The PDK used here is IHP SG13G2 with a modified .lib file: the timing, capacitance and power values were changed, while the .lef, .gds and wire RC files are unchanged. All results below are for the modified .lib, and differ from what the original PDK gives.

===== config.mk =====
export PLATFORM = ihp-sg13g2
export DESIGN_NAME = cmd_issue_queue
export DESIGN_NICKNAME = d
export VERILOG_FILES = /design/src/rtl/cmd_issue_queue.sv
export SDC_FILE = /design/constraint.sdc
export NUM_CORES = 1
export LEC_CHECK = 0
export BUFFER_PORTS_ARGS = -buffer_cell sg13g2_buf_2
export CORE_ASPECT_RATIO = 0.7
export CORE_MARGIN = 20
export CORE_UTILIZATION = 35
export CTS_BUF_LIST = sg13g2_buf_4 sg13g2_buf_8
export DETAILED_ROUTE_END_ITERATION = 10
export LIB_FILES = /design/modified/sg13g2_stdcell_typ_1p20V_25C.lib
export PLACE_DENSITY_LB_ADDON = 0.12
export SYNTH_ARGS = -nofsm -noshare
export SYNTH_HDL_FRONTEND = slang
export SYNTH_SLANG_ARGS = --single-unit
export TNS_END_PERCENT = 5

===== constraint.sdc =====
create_clock -name clk -period 3 [get_ports clk]
set_input_delay 0.6 -clock clk [delete_from_list [all_inputs] [get_ports clk]]
set_output_delay 0.6 -clock clk [all_outputs]
set_load 0.01 [all_outputs]

===== src/rtl/cmd_issue_queue.sv =====
// Command issue queue ahead of the LLC: buffers trace commands, issues cache ops over valid/ready
// and turns control codes into pulses. Define CMD_ISSUE_STATS_EN to build the issue/drop counters.
module cmd_issue_queue #(
    parameter int DEPTH = 8,
    parameter int CMD_W = 41
) (
    input  logic                     clk,
    input  logic                     rst_n,
    input  logic                     in_valid,
    output logic                     in_ready,
    input  logic [CMD_W-1:0]         in_cmd,
    output logic                     out_valid,
    input  logic                     out_ready,
    output logic [CMD_W-1:0]         out_cmd,
    output logic                     clear_req,
    output logic                     print_req,
    output logic                     illegal_cmd,
    output logic [$clog2(DEPTH):0]   level,
    output logic [31:0]              issued_cnt,
    output logic [31:0]              dropped_cnt
);

    localparam int AW = $clog2(DEPTH);
    localparam int LW = AW + 1;

    typedef enum logic [1:0] {S_IDLE, S_ISSUE, S_CTRL} state_t;

    state_t             state_q;
    logic [CMD_W-1:0]   mem_q [DEPTH];
    logic [AW-1:0]      wr_ptr_q, wr_ptr_d;
    logic [AW-1:0]      rd_ptr_q, rd_ptr_d;
    logic [LW-1:0]      count_q, count_d;
    logic               out_valid_q;
    logic [CMD_W-1:0]   out_cmd_q;
    logic               clear_q, print_q, illegal_q;

    logic               push, pop, has_next;
    logic [AW-1:0]      rd_ptr_inc;
    logic [CMD_W-1:0]   next_head;
    logic [3:0]         next_n;

    // Full blocks pushes even when the head leaves in the same cycle.
    assign in_ready   = (count_q != LW'(DEPTH));
    assign push       = in_valid && in_ready;
    assign pop        = ((state_q == S_ISSUE) && out_ready) || (state_q == S_CTRL);
    assign rd_ptr_inc = rd_ptr_q + AW'(1);

    // The head for the next cycle comes only from already-stored entries.
    assign has_next  = pop ? (count_q > LW'(1)) : (count_q != '0);
    assign next_head = pop ? mem_q[rd_ptr_inc] : mem_q[rd_ptr_q];
    assign next_n    = next_head[CMD_W-1 -: 4];

    assign wr_ptr_d = push ? wr_ptr_q + AW'(1) : wr_ptr_q;
    assign rd_ptr_d = pop  ? rd_ptr_inc        : rd_ptr_q;
    assign count_d  = count_q + LW'(push) - LW'(pop);

    always_ff @(posedge clk) begin
        if (push) begin
            mem_q[wr_ptr_q] <= in_cmd;
        end
    end

    always_ff @(posedge clk or negedge rst_n) begin
        if (!rst_n) begin
            wr_ptr_q <= '0;
            rd_ptr_q <= '0;
            count_q  <= '0;
        end else begin
            wr_ptr_q <= wr_ptr_d;
            rd_ptr_q <= rd_ptr_d;
            count_q  <= count_d;
        end
    end

    always_ff @(posedge clk or negedge rst_n) begin
        if (!rst_n) begin
            state_q     <= S_IDLE;
            out_valid_q <= 1'b0;
            out_cmd_q   <= '0;
            clear_q     <= 1'b0;
            print_q     <= 1'b0;
            illegal_q   <= 1'b0;
        end else begin
            out_valid_q <= 1'b0;
            out_cmd_q   <= '0;
            clear_q     <= 1'b0;
            print_q     <= 1'b0;
            illegal_q   <= 1'b0;
            if (!has_next) begin
                state_q <= S_IDLE;
            end else if (next_n <= 4'd6) begin
                state_q     <= S_ISSUE;
                out_valid_q <= 1'b1;
                out_cmd_q   <= next_head;
            end else begin
                state_q   <= S_CTRL;
                clear_q   <= (next_n == 4'd8);
                print_q   <= (next_n == 4'd9);
                illegal_q <= (next_n != 4'd8) && (next_n != 4'd9);
            end
        end
    end

    assign out_valid   = out_valid_q;
    assign out_cmd     = out_cmd_q;
    assign clear_req   = clear_q;
    assign print_req   = print_q;
    assign illegal_cmd = illegal_q;
    assign level       = count_q;

`ifdef CMD_ISSUE_STATS_EN
    logic [31:0] issued_q, dropped_q;

    always_ff @(posedge clk or negedge rst_n) begin
        if (!rst_n) begin
            issued_q  <= '0;
            dropped_q <= '0;
        end else begin
            if (out_valid_q && out_ready) begin
                issued_q <= issued_q + 32'd1;
            end
            if (illegal_q) begin
                dropped_q <= dropped_q + 32'd1;
            end
        end
    end

    assign issued_cnt  = issued_q;
    assign dropped_cnt = dropped_q;
`else
    assign issued_cnt  = 32'h0;
    assign dropped_cnt = 32'h0;
`endif

endmodule


===== ihp-sg13g2_excerpts/config.mk =====
# Excerpt of ihp-sg13g2/config.mk
# A value set with ?= is a default, which the design's own settings replace.
export DONT_USE_CELLS += \
sg13g2_lgcp_1 \
sg13g2_sighold \
sg13g2_slgcp_1 \
sg13g2_dfrbp_2
export MIN_ROUTING_LAYER    ?= Metal2
export MAX_ROUTING_LAYER    ?= Metal5

===== ihp-sg13g2_excerpts/tech.lef =====
# Excerpt of ihp-sg13g2/lef/sg13g2_tech.lef
LAYER Metal2
  TYPE ROUTING ;
  DIRECTION VERTICAL ;
  PITCH 0.48 ;
  WIDTH 0.20 ;
END Metal2
LAYER Metal3
  TYPE ROUTING ;
  DIRECTION HORIZONTAL ;
  PITCH 0.42 ;
  WIDTH 0.20 ;
END Metal3
LAYER Metal4
  TYPE ROUTING ;
  DIRECTION VERTICAL ;
  PITCH 0.48 ;
  WIDTH 0.20 ;
END Metal4
LAYER Metal5
  TYPE ROUTING ;
  DIRECTION HORIZONTAL ;
  PITCH 0.42 ;
  WIDTH 0.20 ;
END Metal5
# Excerpt of ihp-sg13g2/lef/sg13g2_stdcell.lef
SITE CoreSite
  CLASS CORE ;
  SIZE 0.48 BY 3.78 ;
END CoreSite

===== ihp-sg13g2_excerpts/setRC.tcl =====
# Excerpt of ihp-sg13g2/setRC.tcl
# kohm/um and pF/um, for estimates until the routed wires are extracted.
set_layer_rc -layer Metal2 -resistance 2.53519E-03 -capacitance 1.69121E-04
set_layer_rc -layer Metal3 -resistance 1.54329E-03 -capacitance 1.82832E-04
set_layer_rc -layer Metal4 -resistance 6.31424E-04 -capacitance 1.66454E-04
set_layer_rc -layer Metal5 -resistance 6.84051E-04 -capacitance 8.57431E-05
set_wire_rc -signal -resistance 2.07259E-03 -capacitance 1.73072E-04
set_wire_rc -clock -resistance 2.48603E-03 -capacitance 1.44812E-04

===== ihp-sg13g2_excerpts/modified/cells.lib =====
/* modified .lib: these are not the original PDK's values */
/* Excerpt of the modified library that the flow read. It holds, for a selection of cell families,
   the type with the most instances after synthesis of run 1. Some cells of the worst setup path
   after layout of run 1 are included. Delay tables are given for some arcs of that path, cut to the
   rows and columns near its slews and loads. Where several tables fit an arc's edges, the slowest
   sets its delay; tables that set no delay on this path are left out. The other tables are samples,
   cut to their first index points. Other cells, attributes and tables are omitted. */
/* /design/modified/sg13g2_stdcell_typ_1p20V_25C.lib (modified) */
library (sg13g2_stdcell_typ_1p20V_25C) {
  delay_model : table_lookup;
  capacitive_load_unit (1,pf);
  leakage_power_unit : "1pW";
  time_unit : "1ns";
  voltage_unit : "1V";
  nom_voltage : 1.2;
  power_lut_template (POWER_7x7ds1) {
    variable_1 : input_transition_time;
    variable_2 : total_output_net_capacitance;
  }
  lu_table_template (TIMING_DELAY_7x7ds1) {
    variable_1 : input_net_transition;
    variable_2 : total_output_net_capacitance;
  }
  power_lut_template (passive_POWER_7x1ds1) {
    variable_1 : input_transition_time;
  }
  cell (sg13g2_a21oi_1) {
    area : 9.072;
    cell_leakage_power : 169.426;
    pin (Y) {
      direction : "output";
      function : "!((A1*A2)+B1)";
      timing () {
        related_pin : "A1";
        timing_sense : negative_unate;
        timing_type : combinational;
        cell_rise (TIMING_DELAY_7x7ds1) {
          index_1 ("0.0186, 0.0966, 0.174");
          index_2 ("0.001, 0.0234");
          values ( \
            "0.0408119, 0.155472", \
            "0.0632036, 0.183711", \
            "0.0754608, 0.207453" \
          );
        }
      }
    }
    pin (A1) {
      direction : "input";
      capacitance : 0.00241114;
    }
    pin (A2) {
      direction : "input";
      capacitance : 0.00243959;
    }
    pin (B1) {
      direction : "input";
      capacitance : 0.00230263;
    }
  }
  cell (sg13g2_and2_1) {
    area : 9.072;
    cell_leakage_power : 167.884;
    pin (X) {
      direction : "output";
      function : "(A*B)";
      timing () {
        related_pin : "B";
        timing_sense : positive_unate;
        timing_type : combinational;
        cell_fall (TIMING_DELAY_7x7ds1) {
          index_1 ("0.0186, 0.0966, 0.174");
          index_2 ("0.001, 0.0234");
          values ( \
            "0.0577581, 0.110887", \
            "0.0915239, 0.145716", \
            "0.11361, 0.169069" \
          );
        }
      }
    }
    pin (A) {
      direction : "input";
      capacitance : 0.00185607;
    }
    pin (B) {
      direction : "input";
      capacitance : 0.00185137;
    }
  }
  cell (sg13g2_buf_1) {
    area : 7.2576;
    cell_leakage_power : 102.595;
    pin (X) {
      direction : "output";
      function : "A";
      internal_power () {
        related_pin : "A";
        rise_power (POWER_7x7ds1) {
          index_1 ("0.0186, 0.0966, 0.174");
          index_2 ("0.001, 0.0234");
          values ( \
            "0.00828591, 0.00888041", \
            "0.00789242, 0.00837971", \
            "0.00794751, 0.00830498" \
          );
        }
      }
    }
    pin (A) {
      direction : "input";
      capacitance : 0.00167491;
    }
  }
  cell (sg13g2_buf_2) {
    area : 9.072;
    pin (X) {
      direction : "output";
      function : "A";
      timing () {
        related_pin : "A";
        timing_sense : positive_unate;
        timing_type : combinational;
        cell_rise (TIMING_DELAY_7x7ds1) {
          index_1 ("0.174, 0.3294");
          index_2 ("0.0468, 0.078");
          values ( \
            "0.196142, 0.241239", \
            "0.236609, 0.280972" \
          );
        }
      }
    }
    pin (A) {
      direction : "input";
      capacitance : 0.00193825;
    }
  }
  cell (sg13g2_dfrbpq_1) {
    area : 48.9888;
    cell_leakage_power : 495.201;
    pin (Q) {
      direction : "output";
      function : "IQ";
      timing () {
        related_pin : "CLK";
        timing_sense : non_unate;
        timing_type : rising_edge;
        cell_rise (TIMING_DELAY_7x7ds1) {
          index_1 ("0.0186, 0.0966, 0.174");
          index_2 ("0.0234, 0.039, 0.0648, 0.108");
          values ( \
            "0.248143, 0.296657, 0.377151, 0.511038", \
            "0.290866, 0.33951, 0.419604, 0.553579", \
            "0.31948, 0.368112, 0.448193, 0.582127" \
          );
        }
      }
    }
    pin (CLK) {
      direction : "input";
      capacitance : 0.00296356;
      internal_power () {
        rise_power (passive_POWER_7x1ds1) {
          index_1 ("0.0186, 0.0966");
          values ( \
            "0.012041, 0.0116199" \
          );
        }
      }
    }
    pin (D) {
      direction : "input";
      capacitance : 0.00151899;
    }
    pin (RESET_B) {
      direction : "input";
      capacitance : 0.00544273;
    }
    ff (IQ,IQN) {
      clear : "RESET_B'";
      clocked_on : "CLK";
      next_state : "D";
    }
  }
  cell (sg13g2_inv_1) {
    area : 5.4432;
    cell_leakage_power : 66.7834;
    pin (Y) {
      direction : "output";
      function : "!(A)";
      timing () {
        related_pin : "A";
        timing_sense : negative_unate;
        timing_type : combinational;
        cell_rise (TIMING_DELAY_7x7ds1) {
          index_1 ("0.0186, 0.0966");
          index_2 ("0.001, 0.0234, 0.039");
          values ( \
            "0.0234438, 0.0967825, 0.146076", \
            "0.0454101, 0.145212, 0.19647" \
          );
        }
      }
    }
    pin (A) {
      direction : "input";
      capacitance : 0.00263805;
    }
  }
  cell (sg13g2_mux2_1) {
    area : 18.144;
    cell_leakage_power : 206.925;
    pin (X) {
      direction : "output";
      function : "(!S*A0)+(S*A1)";
      timing () {
        related_pin : "S";
        timing_sense : negative_unate;
        timing_type : combinational;
        when : "(A0 * !A1)";
        cell_fall (TIMING_DELAY_7x7ds1) {
          index_1 ("0.174, 0.3294");
          index_2 ("0.001, 0.0234, 0.039");
          values ( \
            "0.226121, 0.303209, 0.345795", \
            "0.261825, 0.339023, 0.381491" \
          );
        }
      }
      internal_power () {
        related_pin : "S";
        rise_power (POWER_7x7ds1) {
          index_1 ("0.0186, 0.0966, 0.174");
          index_2 ("0.001, 0.0234, 0.039");
          values ( \
            "0.0110737, 0.011538, 0.0115715", \
            "0.0109622, 0.011403, 0.0114743", \
            "0.0109242, 0.0112786, 0.0113537" \
          );
        }
      }
    }
    pin (A0) {
      direction : "input";
      capacitance : 0.00261372;
    }
    pin (A1) {
      direction : "input";
      capacitance : 0.00271153;
    }
    pin (S) {
      direction : "input";
      capacitance : 0.00474729;
    }
  }
  cell (sg13g2_nand2_1) {
    area : 7.2576;
    cell_leakage_power : 131.618;
    pin (Y) {
      direction : "output";
      function : "!(A*B)";
      timing () {
        related_pin : "A";
        timing_sense : negative_unate;
        timing_type : combinational;
        cell_rise (TIMING_DELAY_7x7ds1) {
          index_1 ("0.0186, 0.0966, 0.174");
          index_2 ("0.001, 0.0234");
          values ( \
            "0.0345314, 0.132028", \
            "0.0664325, 0.19686", \
            "0.0823525, 0.248228" \
          );
        }
      }
    }
    pin (A) {
      direction : "input";
      capacitance : 0.00308795;
    }
    pin (B) {
      direction : "input";
      capacitance : 0.00318659;
    }
  }
  cell (sg13g2_nor3_1) {
    area : 9.072;
    cell_leakage_power : 140.724;
    pin (Y) {
      direction : "output";
      function : "!(A+B+C)";
      timing () {
        related_pin : "A";
        timing_sense : negative_unate;
        timing_type : combinational;
        cell_rise (TIMING_DELAY_7x7ds1) {
          index_1 ("0.0186, 0.0966, 0.174, 0.3294");
          index_2 ("0.001, 0.0234");
          values ( \
            "0.100564, 0.361039", \
            "0.134065, 0.396909", \
            "0.154411, 0.425335", \
            "0.181604, 0.476866" \
          );
        }
      }
    }
    pin (A) {
      direction : "input";
      capacitance : 0.00273999;
    }
    pin (B) {
      direction : "input";
      capacitance : 0.00275026;
    }
    pin (C) {
      direction : "input";
      capacitance : 0.00263787;
    }
  }
  cell (sg13g2_o21ai_1) {
    area : 9.072;
    cell_leakage_power : 155.767;
    pin (Y) {
      direction : "output";
      function : "!((A1+A2)*B1)";
      timing () {
        related_pin : "A1";
        timing_sense : negative_unate;
        timing_type : combinational;
        cell_rise (TIMING_DELAY_7x7ds1) {
          index_1 ("0.0186, 0.0966, 0.174");
          index_2 ("0.001, 0.0234");
          values ( \
            "0.0721888, 0.241517", \
            "0.102976, 0.276515", \
            "0.122995, 0.306466" \
          );
        }
      }
    }
    pin (A1) {
      direction : "input";
      capacitance : 0.00370871;
    }
    pin (A2) {
      direction : "input";
      capacitance : 0.00367466;
    }
    pin (B1) {
      direction : "input";
      capacitance : 0.00353059;
    }
  }
  cell (sg13g2_or2_1) {
    area : 9.072;
    cell_leakage_power : 158.555;
    pin (X) {
      direction : "output";
      function : "(A+B)";
    }
    pin (A) {
      direction : "input";
      capacitance : 0.00209844;
    }
    pin (B) {
      direction : "input";
      capacitance : 0.00195255;
    }
  }
  cell (sg13g2_or3_1) {
    area : 12.7008;
    pin (X) {
      direction : "output";
      function : "(A+B+C)";
      timing () {
        related_pin : "A";
        timing_sense : positive_unate;
        timing_type : combinational;
        cell_fall (TIMING_DELAY_7x7ds1) {
          index_1 ("0.0186, 0.0966");
          index_2 ("0.001, 0.0234");
          values ( \
            "0.131635, 0.20583", \
            "0.158373, 0.232721" \
          );
        }
      }
    }
    pin (A) {
      direction : "input";
      capacitance : 0.0022051;
    }
    pin (B) {
      direction : "input";
      capacitance : 0.00214849;
    }
    pin (C) {
      direction : "input";
      capacitance : 0.00204262;
    }
  }
  cell (sg13g2_tiehi) {
    area : 7.2576;
    cell_leakage_power : 55.7435;
    pin (L_HI) {
      direction : "output";
      function : "1";
    }
  }
  cell (sg13g2_xnor2_1) {
    area : 14.5152;
    cell_leakage_power : 274.621;
    pin (Y) {
      direction : "output";
      function : "!(A^B)";
      timing () {
        related_pin : "A";
        timing_sense : non_unate;
        timing_type : combinational;
        cell_rise (TIMING_DELAY_7x7ds1) {
          index_1 ("0.0186, 0.0966, 0.174");
          index_2 ("0.001, 0.0234, 0.039");
          values ( \
            "0.0761545, 0.260981, 0.386886", \
            "0.114713, 0.306016, 0.432431", \
            "0.138666, 0.344914, 0.47242" \
          );
        }
      }
    }
    pin (A) {
      direction : "input";
      capacitance : 0.00618397;
    }
    pin (B) {
      direction : "input";
      capacitance : 0.00559714;
    }
  }
}

(results with the modified .lib)
* Yosys cells after proc, flatten, opt, wreduce, memory -nomap -nowiden
Memories as Yosys holds them, arrays and structs flattened. Cells that the tools add are included.
Word-level totals: register bits 57, memory bits (writable) 328, output and inout bits 114, word-level logic and storage cells 44, memories 1
Memories:
- mem_q | depth 8, bits a word 41, read ports 2, clocked after memory_dff 0, write ports 1, line 29 | logic [CMD_W-1:0] mem_q [DEPTH];
Cells by class: add/sub/neg operators 4, $lt $le $gt $ge 2, equality and inequality tests 7, multiplexer cells 16, reduce and logical (&&, ||, !) cells 5
Operators with widths (number):
- 2-to-1 mux 41 bit | 3
- != test 4 bit, second input constant | 3
- 2-to-1 mux 1 bit | 11
- == test 4 bit, second input constant | 2
- adder 3 x 1 -> 3 bit, second input constant | 2
- adder 4 x 1 -> 4 bit | 1
- greater-than comparator 4 x 1 -> 1 bit, second input constant | 1
- <= comparator 4 x 3 -> 1 bit, second input constant | 1
- 2-to-1 mux 2 bit | 2
- nonzero test 4 bit | 1
- subtractor 4 x 1 -> 4 bit | 1
- logical AND 1 bit | 3
- == test 2 x 1 -> 1 bit, second input constant | 1
- == test 2 bit, second input constant | 1
- logical OR 1 bit | 1

* Longest topological paths before layout
Gate-level depths: netlist of run 1.
depth in word-level cells 8, mapped depth 11, gate-level depth less buffers 6

* Least setup slack after synthesis of run 1
OpenSTA, ideal clock, no wires.
kind input -> register, start point input out_ready, end point register out_cmd_q[26] (netlist: out_cmd[26]), library setup time 0.161 ns, arrival 1.720 ns, required time 2.839 ns, path slack 1.119 ns, cell stages on the path 9, cells stage by stage nor2b_1 -> a21oi_1 -> buf_1 -> nand2_1 -> nand3_1 -> nand2b_1 -> buf_4 -> buf_8 -> nor4_2
Between the ends: cells in the longest elaborated chain, start to end 6, elaborated cells between the ends (all ways) 7, classes of those cells order compare (1); mux (4); reduce/logical (2)
Ends and longest elaborated chain:
- start, declared | line 13 | input logic out_ready,
- logical AND 1 bit * | line 45 | assign pop = ((state_q == S_ISSUE) && out_ready) || (state_q == S_CTRL);
- logical OR 1 bit * | line 45
- 2-to-1 mux 41 bit | line 50 | assign next_head = pop ? mem_q[rd_ptr_inc] : mem_q[rd_ptr_q];
- <= comparator 4 x 3 -> 1 bit | line 91 | end else if (next_n <= 4'd6) begin
- 2-to-1 mux 41 bit | line 91
- 2-to-1 mux 41 bit * | line 89 | if (!has_next) begin
- end signal, assigned | line 94 | out_cmd_q <= next_head;
- end, declared | line 34 | logic [CMD_W-1:0] out_cmd_q;
Mark *: on every way between the ends. The rest lies on a longest branch, timed or not. A chain may end at the register's enable or synchronous reset.

* Worst setup path after layout of run 1
start point register rd_ptr_q[1], end point register out_cmd_q[11] (netlist: out_cmd[11])
Between the ends: cells in the longest elaborated chain, start to end 6
Ends and longest elaborated chain:
- start, declared | line 31 | logic [AW-1:0] rd_ptr_q, rd_ptr_d;
- start signal, assigned | line 70 | rd_ptr_q <= rd_ptr_d;
- adder 3 x 1 -> 3 bit | line 46 | assign rd_ptr_inc = rd_ptr_q + AW'(1);
- memory (8 x 41 bit) *
- 2-to-1 mux 41 bit * | line 50
- <= comparator 4 x 3 -> 1 bit | line 91
- 2-to-1 mux 41 bit * | line 91
- 2-to-1 mux 41 bit * | line 89
Marked as above.

* Cells and area after synthesis of run 1, for the excerpt's cell types
Cells by type:
- dfrbpq_1 | number 383, area of all instances 18762.7 um2
- mux2_1 | number 369, area of all instances 6695.1 um2
- buf_1 | number 155, area of all instances 1124.9 um2
- nand2_1 | number 66, area of all instances 479.0 um2
- buf_2 | number 50, area of all instances 453.6 um2
- nor3_1 | number 41, area of all instances 372.0 um2
- a21oi_1 | number 33, area of all instances 299.4 um2
- inv_1 | number 15, area of all instances 81.6 um2
- o21ai_1 | number 10, area of all instances 90.7 um2
- xnor2_1 | number 9, area of all instances 130.6 um2
- and2_1 | number 5, area of all instances 45.4 um2
- or2_1 | number 3, area of all instances 27.2 um2
- or3_1 | number 2, area of all instances 25.4 um2
- tiehi | number 1, area of all instances 7.3 um2
- types not in the excerpt (20) | number 300, area of all instances 7462.2 um2
- total | number 1442, area of all instances 36057.2 um2

* Worst setup path after layout of run 1, arc by arc
With extracted wires. A load is pins plus wire; the timer also models wire resistance, so a delay can differ from the table's value at that load.
Start of the path: kind register -> register, launch clock arrival 0.3224 ns
Arc by arc:
- dfrbpq_1 | timing arc CLK to Q, edge in and out rise to rise, wire delay to the input 0.0000 ns, slew at the input 0.0379 ns, fanout 8, load capacitance 0.0526 pF, cell delay 0.3491 ns, arrival at the output 0.6715 ns
- buf_2 | timing arc A to X, edge in and out rise to rise, wire delay to the input 0.0006 ns, slew at the input 0.2437 ns, fanout 8, load capacitance 0.0599 pF, cell delay 0.2320 ns, arrival at the output 0.9040 ns
- buf_1 | timing arc A to X, edge in and out rise to rise, wire delay to the input 0.0007 ns, slew at the input 0.1333 ns, fanout 6, load capacitance 0.0451 pF, cell delay 0.2264 ns, arrival at the output 1.1311 ns
- mux2_1 | timing arc S to X, edge in and out rise to fall, wire delay to the input 0.0001 ns, slew at the input 0.1943 ns, fanout 2, load capacitance 0.0108 pF, cell delay 0.2644 ns, arrival at the output 1.3956 ns
- mux4_1 | timing arc A0 to X, edge in and out fall to fall, wire delay to the input 0.0001 ns, slew at the input 0.0658 ns, fanout 1, load capacitance 0.0062 pF, cell delay 0.2313 ns, arrival at the output 1.6270 ns
- and2_1 | timing arc B to X, edge in and out fall to fall, wire delay to the input 0.0001 ns, slew at the input 0.0571 ns, fanout 1, load capacitance 0.0033 pF, cell delay 0.0800 ns, arrival at the output 1.7071 ns
- or3_1 | timing arc A to X, edge in and out fall to fall, wire delay to the input 0.0000 ns, slew at the input 0.0213 ns, fanout 5, load capacitance 0.0208 pF, cell delay 0.1981 ns, arrival at the output 1.9052 ns
- and3_2 | timing arc B to X, edge in and out fall to fall, wire delay to the input 0.0002 ns, slew at the input 0.0900 ns, fanout 7, load capacitance 0.0536 pF, cell delay 0.1775 ns, arrival at the output 2.0828 ns
- buf_1 | timing arc A to X, edge in and out fall to fall, wire delay to the input 0.0022 ns, slew at the input 0.0887 ns, fanout 6, load capacitance 0.0339 pF, cell delay 0.1664 ns, arrival at the output 2.2515 ns
- buf_1 | timing arc A to X, edge in and out fall to fall, wire delay to the input 0.0010 ns, slew at the input 0.1140 ns, fanout 7, load capacitance 0.0357 pF, cell delay 0.1790 ns, arrival at the output 2.4315 ns
- nor3_1 | timing arc A to Y, edge in and out fall to rise, wire delay to the input 0.0005 ns, slew at the input 0.1198 ns, fanout 1, load capacitance 0.0042 pF, cell delay 0.1781 ns, arrival at the output 2.6101 ns
End of the path: arrival 2.6102 ns, required time 3.1503 ns, path slack 0.5401 ns

(results with the modified .lib)
==> out/metrics.yaml, run 1 <==
die:
  fp.dieW_um: 424
  core_mm2: 0.101
  die_area_mm2: 0.131
  rows: 70
  nWellTaps: 0
  fp.dieH_um: 309
  ios: 159
  start_util: 0.356
clock_tree:
  clock_path_buffers: 3
  numCtsBuffers: 58
  clock_latency_ns: 0.32
  path_clk_slew_ns: 0.04
  cts_tree: "done"
  cts-resized-gates: 0
  cts_hold_buffers: 0
  root_buffer: "buf_8"
  ctsHtreeMaxLevel: 3
  clock_sinks: 383
  cts_setup_buffers: 0
route:
  drc: 0
  drtIter0Drc: 361
  metal4_length_um: 554
  metal2Wirelength_um: 36800
  routed_wl_um: 73000
  routedWlPerCell_um: 37.7
  vias: 12000
  routed_via_density: 6.18
  dr_wl_metal3_um: 35600
  ant_nets: 0
  first_pass_iters: 6
grt:
  grt_start_max_net_pins: 9
  grt_antenna_before_repair: 0
  grt_pass1_wl_um: 108000
  grt_pass1_vias: 13500
  grt_usage: 0.0722
  grt_overflow_total: 0
worst_setup_path:
  cp-end-kind: "flip-flop"
  cpPeakStageDelay_ns: 0.35
  critPathMaxFanout: 8
  cp_common_cell: "buf_1"
  crit_path_start_kind: "flip-flop"
  path_cells: "buf_2 -> buf_1 -> mux2_1 -> mux4_1 -> and2_1 -> or3_1 -> and3_2 -> buf_1 -> buf_1 -> nor3_1"
  critPathLaunch: "rd_ptr_q[1]$_DFFE_PN0P_"
  r2r_cells: 10
  reg2reg_from: "rd_ptr_q[1]$_DFFE_PN0P_"
  crit_required_ns: 3.15
  critPathKind: "reg -> reg"
  crit_slowest_cell: "dfrbpq_1"
  arrival_ns: 2.61
  r2r-end: "out_cmd[11]$_DFF_PN0_"
  reg2reg_setup_slack_ns: 0.54
final_layout:
  drive_gt1_frac: 0.100
  nFillCells: 6001
  layout.nets: 1971
  area_growth_pct: 12.6
  multi_input_area_mm2: 0.0151
  antennaDiodeCount: 0
  register_area_mm2: 0.0188
pwr:
  p_leak_nw: 3870
  ir_drop_v: 0.00954
  power.density_mw_per_mm2: 639
  power.total_mw: 26.0
sta:
  finClkSkew_ns: 0.0129
  period_minus_slack_ns: 2.46
  fmax_mhz: 407
  slew_headroom: 0.689
  post-route-period-util: 0.820
  hold_viol_final: 0
  tns_ns: 0
  tightest_slew_ns: 0.780
  slew_violations: 0
  rsz0062_at_grt: "false"
  hold_slack_ns: 0.350
  fanout_violations: 0
  setup_viol: 0
yosys:
  synth_top_cell_by_area: "dfrbpq_1"
  postSynthRegisterBits: 383
  synth_cells: 1442
  synth.distinct_cells: 34
  synth_top_area_frac: 0.520
  synthTopCellsByArea: "dfrbpq_1 52%, mux2_1 19%, mux4_1 15%, buf_1 3.1%, nand2_1 1.3%"
  ys.flop_type: "dfrbpq_1"
  synthTopCellsByCount: "383 x dfrbpq_1, 369 x mux2_1, 155 x buf_1"
  synth_area_mm2: 0.0361
  yosys.cell_count.top_type: "dfrbpq_1"
  synth_seq_area_share: 0.520
  ys_warn_count: 1
  synth.avg_cell_area_um2: 25.0
min_path:
  hp-class: "reg -> reg"
  holdPathStages: 1
  hold_end: "wr_ptr_q[1]$_DFFE_PN0P_"
  worstHoldStart: "wr_ptr_q[1]$_DFFE_PN0P_"
place:
  gp_congestion: 0.463
  port_buffers: 93
  dp_hpwl_um: 54900
status:
  status: "completed"
job:
  cap_violations: 0
==> per-stage QoR <==
step                      cells  utilization  setup slack (ns)  cell area (um2)
final                      1938        0.401             0.540            40600
after global routing       1938        0.401             0.316            40600
after CTS                  1938        0.401             0.525            40600
after detailed placement   1866        0.384             0.449            38900
after global placement     1866        0.384             0.495            38900
after floorplan            1833            -              1.12            38900
==> cell type report <==
type                            count  share of cell area
Sequential cell                   383               0.462
Multi-Input combinational cell    805               0.372
Tie cell                          393              0.0703
Timing Repair Buffer              270              0.0533
Clock buffer                       72              0.0407
Inverter                           15             0.00201
==> metal layers <==
metal   global-route usage  share of wire  vias to the layer above
Metal1                   -              -                     6295
Metal2               0.160           0.50                     5564
Metal3               0.131           0.49                      109
Metal4            0.000194         0.0076                        6
Metal5                   0        0.00056                        -
==> where the power goes <==
| group | internal (mW) | total (mW) | switching, mW |
|---|---|---|---|
| sequential | 11.4 | 12.5 | 1.16 |
| combinational | 6.11 | 9.65 | 3.54 |
| clock | 2.47 | 3.79 | 1.32 |
==> cell usage in the layout, fill, tap and decap left out, types with 5 or more instances in the layout <==
| cell type | synthesis | routed |
|---|---|---|
| a21oi_1 | 33 | 33 |
| tielo | 1 | 65 |
| mux2_1 | 369 | 369 |
| buf_1 | 155 | 157 |
| nor2_1 | 26 | 26 |
| xnor2_1 | 9 | 9 |
| nor3_1 | 41 | 41 |
| and2_1 | 5 | 5 |
| nor4_2 | 5 | 5 |
| nand2_1 | 66 | 66 |
| inv_1 | 15 | 15 |
| a22oi_1 | 11 | 11 |
| nor2b_1 | 5 | 5 |
| tiehi | 1 | 328 |
| buf_4 | 24 | 5 |
| mux4_1 | 146 | 146 |
| dfrbpq_1 | 383 | 383 |
| nand3_1 | 22 | 22 |
| a221oi_1 | 29 | 29 |
| buf_2 | 50 | 113 |
| o21ai_1 | 10 | 10 |
| buf_8 | 8 | 67 |
==> worst max-delay path: cells and delay by family, from the launching register on <==
kind | cells | cell delay, ns
buf+inv | 4 | 0.81
flops | 1 | 0.35
simple gates | 4 | 0.64
mux | 2 | 0.49
==> registers in the layout, indices dropped and copies added, names as in the netlist <==
| name | count |
|---|---|
| illegal_cmd | 1 |
| clear_req | 1 |
| out_cmd | 40 |
| mem_q | 328 |
| rd_ptr_q | 3 |
| level | 4 |
| print_req | 1 |
| state_q | 2 |
| wr_ptr_q | 3 |
==> logic make-up after synthesis <==
logic type | count (synthesis) | synth area share
AND/OR/NAND/NOR | 193 | 0.0470
other | 2 | 0.000403
flip-flops | 383 | 0.520
buffers and inverters | 252 | 0.0609
XOR/XNOR | 11 | 0.00443
AO/OA/AOI/OAI | 86 | 0.0269
multiplexers | 515 | 0.340
==> worst max path at each step <==
stage,end,slack (ns)
finish,out_cmd[11]$_DFF_PN0_,0.54
global route,out_cmd[20]$_DFF_PN0_,0.32
CTS,out_cmd[29]$_DFF_PN0_,0.53
detailed placement,out_cmd[20]$_DFF_PN0_,0.45
global placement,out_cmd[20]$_DFF_PN0_,0.49
floorplan,out_cmd[26]$_DFF_PN0_,1.12
Power figures use the tool's default switching activity.
==> run 2: changes to the inputs <==
--- a/config.mk
+++ b/config.mk
@@ -5,6 +5,7 @@
 export SDC_FILE = /design/constraint.sdc
 export NUM_CORES = 1
 export LEC_CHECK = 0
+export ABC_AREA = 1
 export BUFFER_PORTS_ARGS = -buffer_cell sg13g2_buf_2
 export CORE_ASPECT_RATIO = 0.7
 export CORE_MARGIN = 20
==> constraint.sdc (replaced) <==
create_clock -name clk -period 2.3 [get_ports clk]
set_input_delay 0.46 -clock clk [delete_from_list [all_inputs] [get_ports clk]]
set_output_delay 0.46 -clock clk [all_outputs]
set_load 0.01 [all_outputs]
(results with the modified .lib)
==> run 2 against run 1 <==
Net effect:
- synthesized area down 0.86%
- first-iteration DRC count up 130%
- final cell count is 42% higher
- worst setup slack worse by 0.34 ns
- critical endpoint is now out_cmd[25]$_DFF_PN0_
- highest routed layer unchanged
==> out/metrics.yaml, run 2 <==
sta:
  setup_viol: 0
  fanout_violations: 0
  rsz0062_at_grt: "false"
  period_minus_slack_ns: 2.10
  slew_headroom: 0.836
  tns_ns: 0
  hold_slack_ns: 0.355
  tightest_slew_ns: 0.410
  slew_violations: 0
  hold_viol_final: 0
  finClkSkew_ns: 0.00865
  fmax_mhz: 476
  post-route-period-util: 0.913
grt:
  grt_usage: 0.0821
  grt_start_max_net_pins: 9
  grt_pass1_wl_um: 124000
  grt_antenna_before_repair: 0
  grt_overflow_total: 0
  grt_pass1_vias: 16900
yosys:
  synthTopCellsByArea: "dfrbpq_1 52%, a21oi_1 11%, a22oi_1 8.3%, nor2_1 6.2%, buf_2 2.6%"
  synth_seq_area_share: 0.525
  ys_warn_count: 1
  synth_top_cell_by_area: "dfrbpq_1"
  synth.avg_cell_area_um2: 16.5
  synth_top_area_frac: 0.525
  synth.distinct_cells: 32
  synth_cells: 2163
  yosys.cell_count.top_type: "a21oi_1"
  synth_area_mm2: 0.0357
  postSynthRegisterBits: 383
  ys.flop_type: "dfrbpq_1"
  synthTopCellsByCount: "427 x a21oi_1, 383 x dfrbpq_1, 304 x nor2_1"
final_layout:
  regMostFlops: "mem_q"
  layout_commonest_cell: "a21oi_1"
  drive_gt1_frac: 0.106
  register_area_mm2: 0.0188
  nFillCells: 6336
  layout.nets: 2786
  multi_input_area_mm2: 0.0133
  antennaDiodeCount: 0
  final_cell_mix: "427 x a21oi_1, 383 x dfrbpq_1, 328 x tiehi"
  largest_reg_flops: 328
  area_growth_pct: 12.6
pwr:
  internal-power_mw: 22.5
  p_leak_nw: 3900
  power.density_mw_per_mm2: 779
  pwr-share-seq: 0.517
  p_switching_mw: 8.89
  netSwitchingFraction: 0.284
  power_frac_clock: 0.157
  combinationalPowerShare: 0.326
  power.total_mw: 31.4
  ir_drop_v: 0.0187
worst_setup_path:
  crit_required_ns: 2.48
  cp-end-kind: "flip-flop"
  arrival_ns: 2.28
  crit_path_start_kind: "flip-flop"
  critPathMaxFanout: 8
  critPathKind: "reg -> reg"
  r2r_cells: 13
place:
  port_buffers: 93
  dp_hpwl_um: 65200
  gp_congestion: 0.480
clock_tree:
  numCtsBuffers: 58
  root_buffer: "buf_8"
  ctsHtreeMaxLevel: 3
  path_clk_slew_ns: 0.04
  clock_path_buffers: 3
  clock_latency_ns: 0.31
  cts_tree: "done"
  clock_sinks: 383
job:
  cap_violations: 0
route:
  metal2Wirelength_um: 42100
  routed_wl_um: 83900
  ant_nets: 0
  drc: 0
  top_layer: "Metal5"
  vias: 16700
  first_pass_iters: 5
  dr_wl_metal3_um: 39500
  routed_via_density: 6.08
  metal4_length_um: 2270
  routedWlPerCell_um: 30.5
  drtIter0Drc: 824
die:
  start_util: 0.354
  fp.dieH_um: 307
  nWellTaps: 0
  core_mm2: 0.101
  fp.dieW_um: 422
  ios: 159
  rows: 70
  die_area_mm2: 0.130
min_path:
  hp-class: "reg -> reg"
  holdPathStages: 2
status:
  status: "completed"
[run 2: path summary, 6_finish.rpt]
check	slack [ns]	from	to
max	0.20	rd_ptr_q[1]$_DFFE_PN0P_	out_cmd[25]$_DFF_PN0_
max in group asynchronous	1.24	rst_n	out_cmd[24]$_DFF_PN0_
min reg2reg	0.35	mem_q[1][10]$_DFFE_PP_	mem_q[1][10]$_DFFE_PP_
min in group asynchronous	0.45	rst_n	out_cmd[16]$_DFF_PN0_
min	0.35	mem_q[1][10]$_DFFE_PP_	mem_q[1][10]$_DFFE_PP_
max reg2reg	0.20	rd_ptr_q[1]$_DFFE_PN0P_	out_cmd[25]$_DFF_PN0_
[run 2: cells by family after synthesis]
kind of cell | synth area share
flip-flops | 0.525
AND/OR/NAND/NOR | 0.133
AO/OA/AOI/OAI | 0.234
other | 0.000406
buffers and inverters | 0.104
XOR/XNOR | 0.00406
[run 2: per-stage QoR]
step	std cells	setup WS (ns)	util	cell area, um2
global route	2754	0.00543	0.399	40200
detailed placement	2679	0.134	0.382	38600
floorplan	2554	0.840	-	38600
global placement	2679	0.200	0.382	38600
finish	2754	0.200	0.399	40200
CTS	2752	0.158	0.398	40200
[run 2: layout make-up]
class | instances | share of cell area
Inverter | 116 | 0.0165
Tie cell | 393 | 0.0709
Timing Repair Buffer | 390 | 0.0757
Multi-Input combinational cell | 1399 | 0.329
Clock buffer | 73 | 0.0412
Sequential cell | 383 | 0.466
[run 2: routing by layer]
| layer | up-vias | track usage |
|---|---|---|
| Metal1 | 8583 | - |
| Metal4 | 4 | 0.00235 |
| Metal2 | 7763 | 0.188 |
| Metal5 | - | 0 |
| Metal3 | 390 | 0.142 |
[run 2: what timing repair did]
item                                    4_1_cts  5_1_grt
resized for setup                             0        1
setup buffers                                 0        2
endpoints found under the setup margin        0        2
hold buffers                                  0        0
[run 2: power by group through the flow]
stage / clock network (mW) / logic (mW) / registers [mW]
after floorplan: 0 / 8.41 / 15.7
after global placement: 0 / 10.0 / 16.3
after detailed placement: 0 / 10.2 / 16.3
after CTS: 5.01 / 10.3 / 16.2
after global routing: 5.25 / 11.5 / 16.5
final: 4.92 / 10.2 / 16.2
[run 2: worst max-delay path, cell delays in order, from the launching register on]
cell and delay (ns):
dfrbpq_1 0.31, inv_4 0.06, nor2_1 0.14, buf_2 0.18, buf_2 0.17, buf_2 0.15
buf_1 0.15, buf_1 0.18, buf_1 0.19, a21oi_1 0.08, nand2_1 0.07, a21oi_1 0.04
o21ai_1 0.12, and3_1 0.13
==> run 3: changes to the inputs <==
--- a/config.mk
+++ b/config.mk
@@ -7,13 +7,15 @@
 export LEC_CHECK = 0
 export ABC_AREA = 1
 export BUFFER_PORTS_ARGS = -buffer_cell sg13g2_buf_2
+export CELL_PAD_IN_SITES_DETAIL_PLACEMENT = 0
+export CELL_PAD_IN_SITES_GLOBAL_PLACEMENT = 1
 export CORE_ASPECT_RATIO = 0.7
 export CORE_MARGIN = 20
 export CORE_UTILIZATION = 35
-export CTS_BUF_LIST = sg13g2_buf_4 sg13g2_buf_8
+export CTS_BUF_LIST = sg13g2_buf_8
 export DETAILED_ROUTE_END_ITERATION = 10
 export LIB_FILES = /design/modified/sg13g2_stdcell_typ_1p20V_25C.lib
-export PLACE_DENSITY_LB_ADDON = 0.12
+export PLACE_DENSITY_LB_ADDON = 0.1
 export SYNTH_ARGS = -nofsm -noshare
 export SYNTH_HDL_FRONTEND = slang
 export SYNTH_SLANG_ARGS = --single-unit
(results with the modified .lib)
==> run 3 against run 2 <==
Net effect:
- final area is essentially flat
- register-to-register slack improved by 0.03 ns
- critical path depth shrank 5
- non-clock buffer count rose by 3
- global-route usage rose by 0.28 points
- largest power group unchanged
- highest routed layer is now Metal4
- final cell count up 0.33%
- die area is the same
- critical endpoint is now mem_q[0][12]$_DFFE_PP_
- core utilization barely moved
- clock power shrank 2%
- worst setup slack improved by 0.029 ns
- clock skew up 0.0046 ns
==> out/metrics.yaml, run 3 (synthesis gave the netlist of run 2 again) <==
status:
  status: "completed"
final_layout:
  fin_util: 0.399
  area_growth_pct: 12.6
  regMostFlops: "mem_q"
  antennaDiodeCount: 0
  layout.nets: 2790
  nFillCells: 6420
  drive_gt1_frac: 0.105
  final_cell_mix: "427 x a21oi_1, 383 x dfrbpq_1, 328 x tiehi"
  largest_reg_flops: 328
  layout_commonest_cell: "a21oi_1"
clock_tree:
  numCtsBuffers: 59
  clock_path_buffers: 3
  cts_hold_buffers: 0
  ctsHtreeMaxLevel: 3
  cts_tree: "done"
  cts_setup_buffers: 0
  root_buffer: "buf_8"
  clock_sinks: 383
  cts-resized-gates: 0
  clock_latency_ns: 0.32
  path_clk_slew_ns: 0.03
sta:
  finClkSkew_ns: 0.0132
  post-route-period-util: 0.901
  fanout_violations: 0
  tightest_slew_ns: 0.777
  setup_viol: 0
  hold_viol_final: 0
  rsz0062_at_grt: "false"
  slew_violations: 0
  slew_headroom: 0.690
  period_minus_slack_ns: 2.07
  tns_ns: 0
  fmax_mhz: 483
route:
  drc: 0
  ant_nets: 0
  routed_wl_um: 85900
  routedWlPerCell_um: 31.1
  first_pass_iters: 5
  drtIter0Drc: 761
  routed_via_density: 6.04
  vias: 16700
worst_setup_path:
  crit_required_ns: 2.48
  critPathMaxFanout: 8
  critPathLaunch: "level[2]$_DFF_PN0_"
  critPathKind: "reg -> reg"
  cp-end-kind: "flip-flop"
  r2r_cells: 8
  reg2reg_from: "level[2]$_DFF_PN0_"
  crit_path_start_kind: "flip-flop"
  r2r-end: "mem_q[0][12]$_DFFE_PP_"
  arrival_ns: 2.25
  reg2reg_setup_slack_ns: 0.23
die:
  fp.dieW_um: 422
  nWellTaps: 0
  fp.dieH_um: 307
  die_area_mm2: 0.130
  ios: 159
  rows: 70
  start_util: 0.354
  core_mm2: 0.101
min_path:
  worstHoldStart: "mem_q[1][21]$_DFFE_PP_"
  holdPathStages: 2
  hold_end: "mem_q[1][21]$_DFFE_PP_"
  hp-class: "reg -> reg"
grt:
  grt_overflow_total: 0
  grt_pass1_vias: 17100
  grt_usage: 0.0849
  grt_pass1_wl_um: 128000
  grt_start_max_net_pins: 9
  grt_antenna_before_repair: 0
pwr:
  ir_drop_v: 0.0166
  p_leak_nw: 3880
  power.density_mw_per_mm2: 776
place:
  port_buffers: 93
  dp_hpwl_um: 66400
  gp_congestion: 0.467
job:
  cap_violations: 0
[run 3: changes by cell type in the layout (fill, tap and decap cells not counted), sizes merged]
cell  previous run  this run
buf            463       459
inv            116       129
[run 3: power breakdown]
part / total (mW) / internal (mW) / switching [mW]
clock: 4.82 / 3.08 / 1.74
combinational: 10.2 / 4.61 / 5.57
sequential: 16.2 / 14.6 / 1.58
[run 3: layout make-up]
class	instances	area, um2	area share
clock inverter	13	76.2	0.00189
timing repair buffer	393	3070	0.0764
tie	393	2850	0.0709
sequential	383	18800	0.466
clock buffer	66	1560	0.0387
multi-input combinational	1399	13300	0.329
inverter	116	664	0.0165
[run 3: worst max path at each step]
stage	endpoint	cells past startpoint	slack (ns)
after CTS	mem_q[0][12]$_DFFE_PP_	8	0.22
final	mem_q[0][12]$_DFFE_PP_	8	0.23
after global placement	mem_q[0][12]$_DFFE_PP_	9	0.04
after global routing	mem_q[0][18]$_DFFE_PP_	8	0.004
after floorplan	out_cmd[37]$_DFF_PN0_	11	0.84
after detailed placement	mem_q[0][12]$_DFFE_PP_	9	0.08
[run 3: critical path, stage by stage, from the launching register on]
cell      delay [ns]
dfrbpq_1        0.29
nor2_2          0.10
a21oi_2         0.14
inv_8           0.06
nor4_1          0.61
buf_1           0.36
buf_1           0.22
nor2_1          0.08
a21oi_1         0.06
[run 3: routing by layer]
| layer | GRT usage | vias to the layer above | wire length, um |
|---|---|---|---|
| Metal1 | - | 8602 | - |
| Metal2 | 0.194 | 7726 | 42800 |
| Metal5 | 0 | - | 0 |
| Metal3 | 0.149 | 367 | 41000 |
| Metal4 | 0.00101 | 0 | 2040 |
[run 3: through the flow]
| stage | hold WS, ns | std cells | power, mW | cell area, um2 | worst slack [ns] |
|---|---|---|---|---|---|
| 2_1_floorplan | 0.321 | 2554 | 24.1 | 38600 | 0.840 |
| 3_3_place_gp | 0.337 | 2684 | 26.4 | 38600 | 0.0433 |
| 3_5_place_dp | 0.340 | 2684 | 26.5 | 38600 | 0.0829 |
| 4_1_cts | 0.344 | 2763 | 31.4 | 40200 | 0.216 |
| 5_1_grt | 0.333 | 2763 | 33.1 | 40200 | 0.00372 |
| 6_report | 0.351 | 2763 | 31.2 | 40200 | 0.228 |
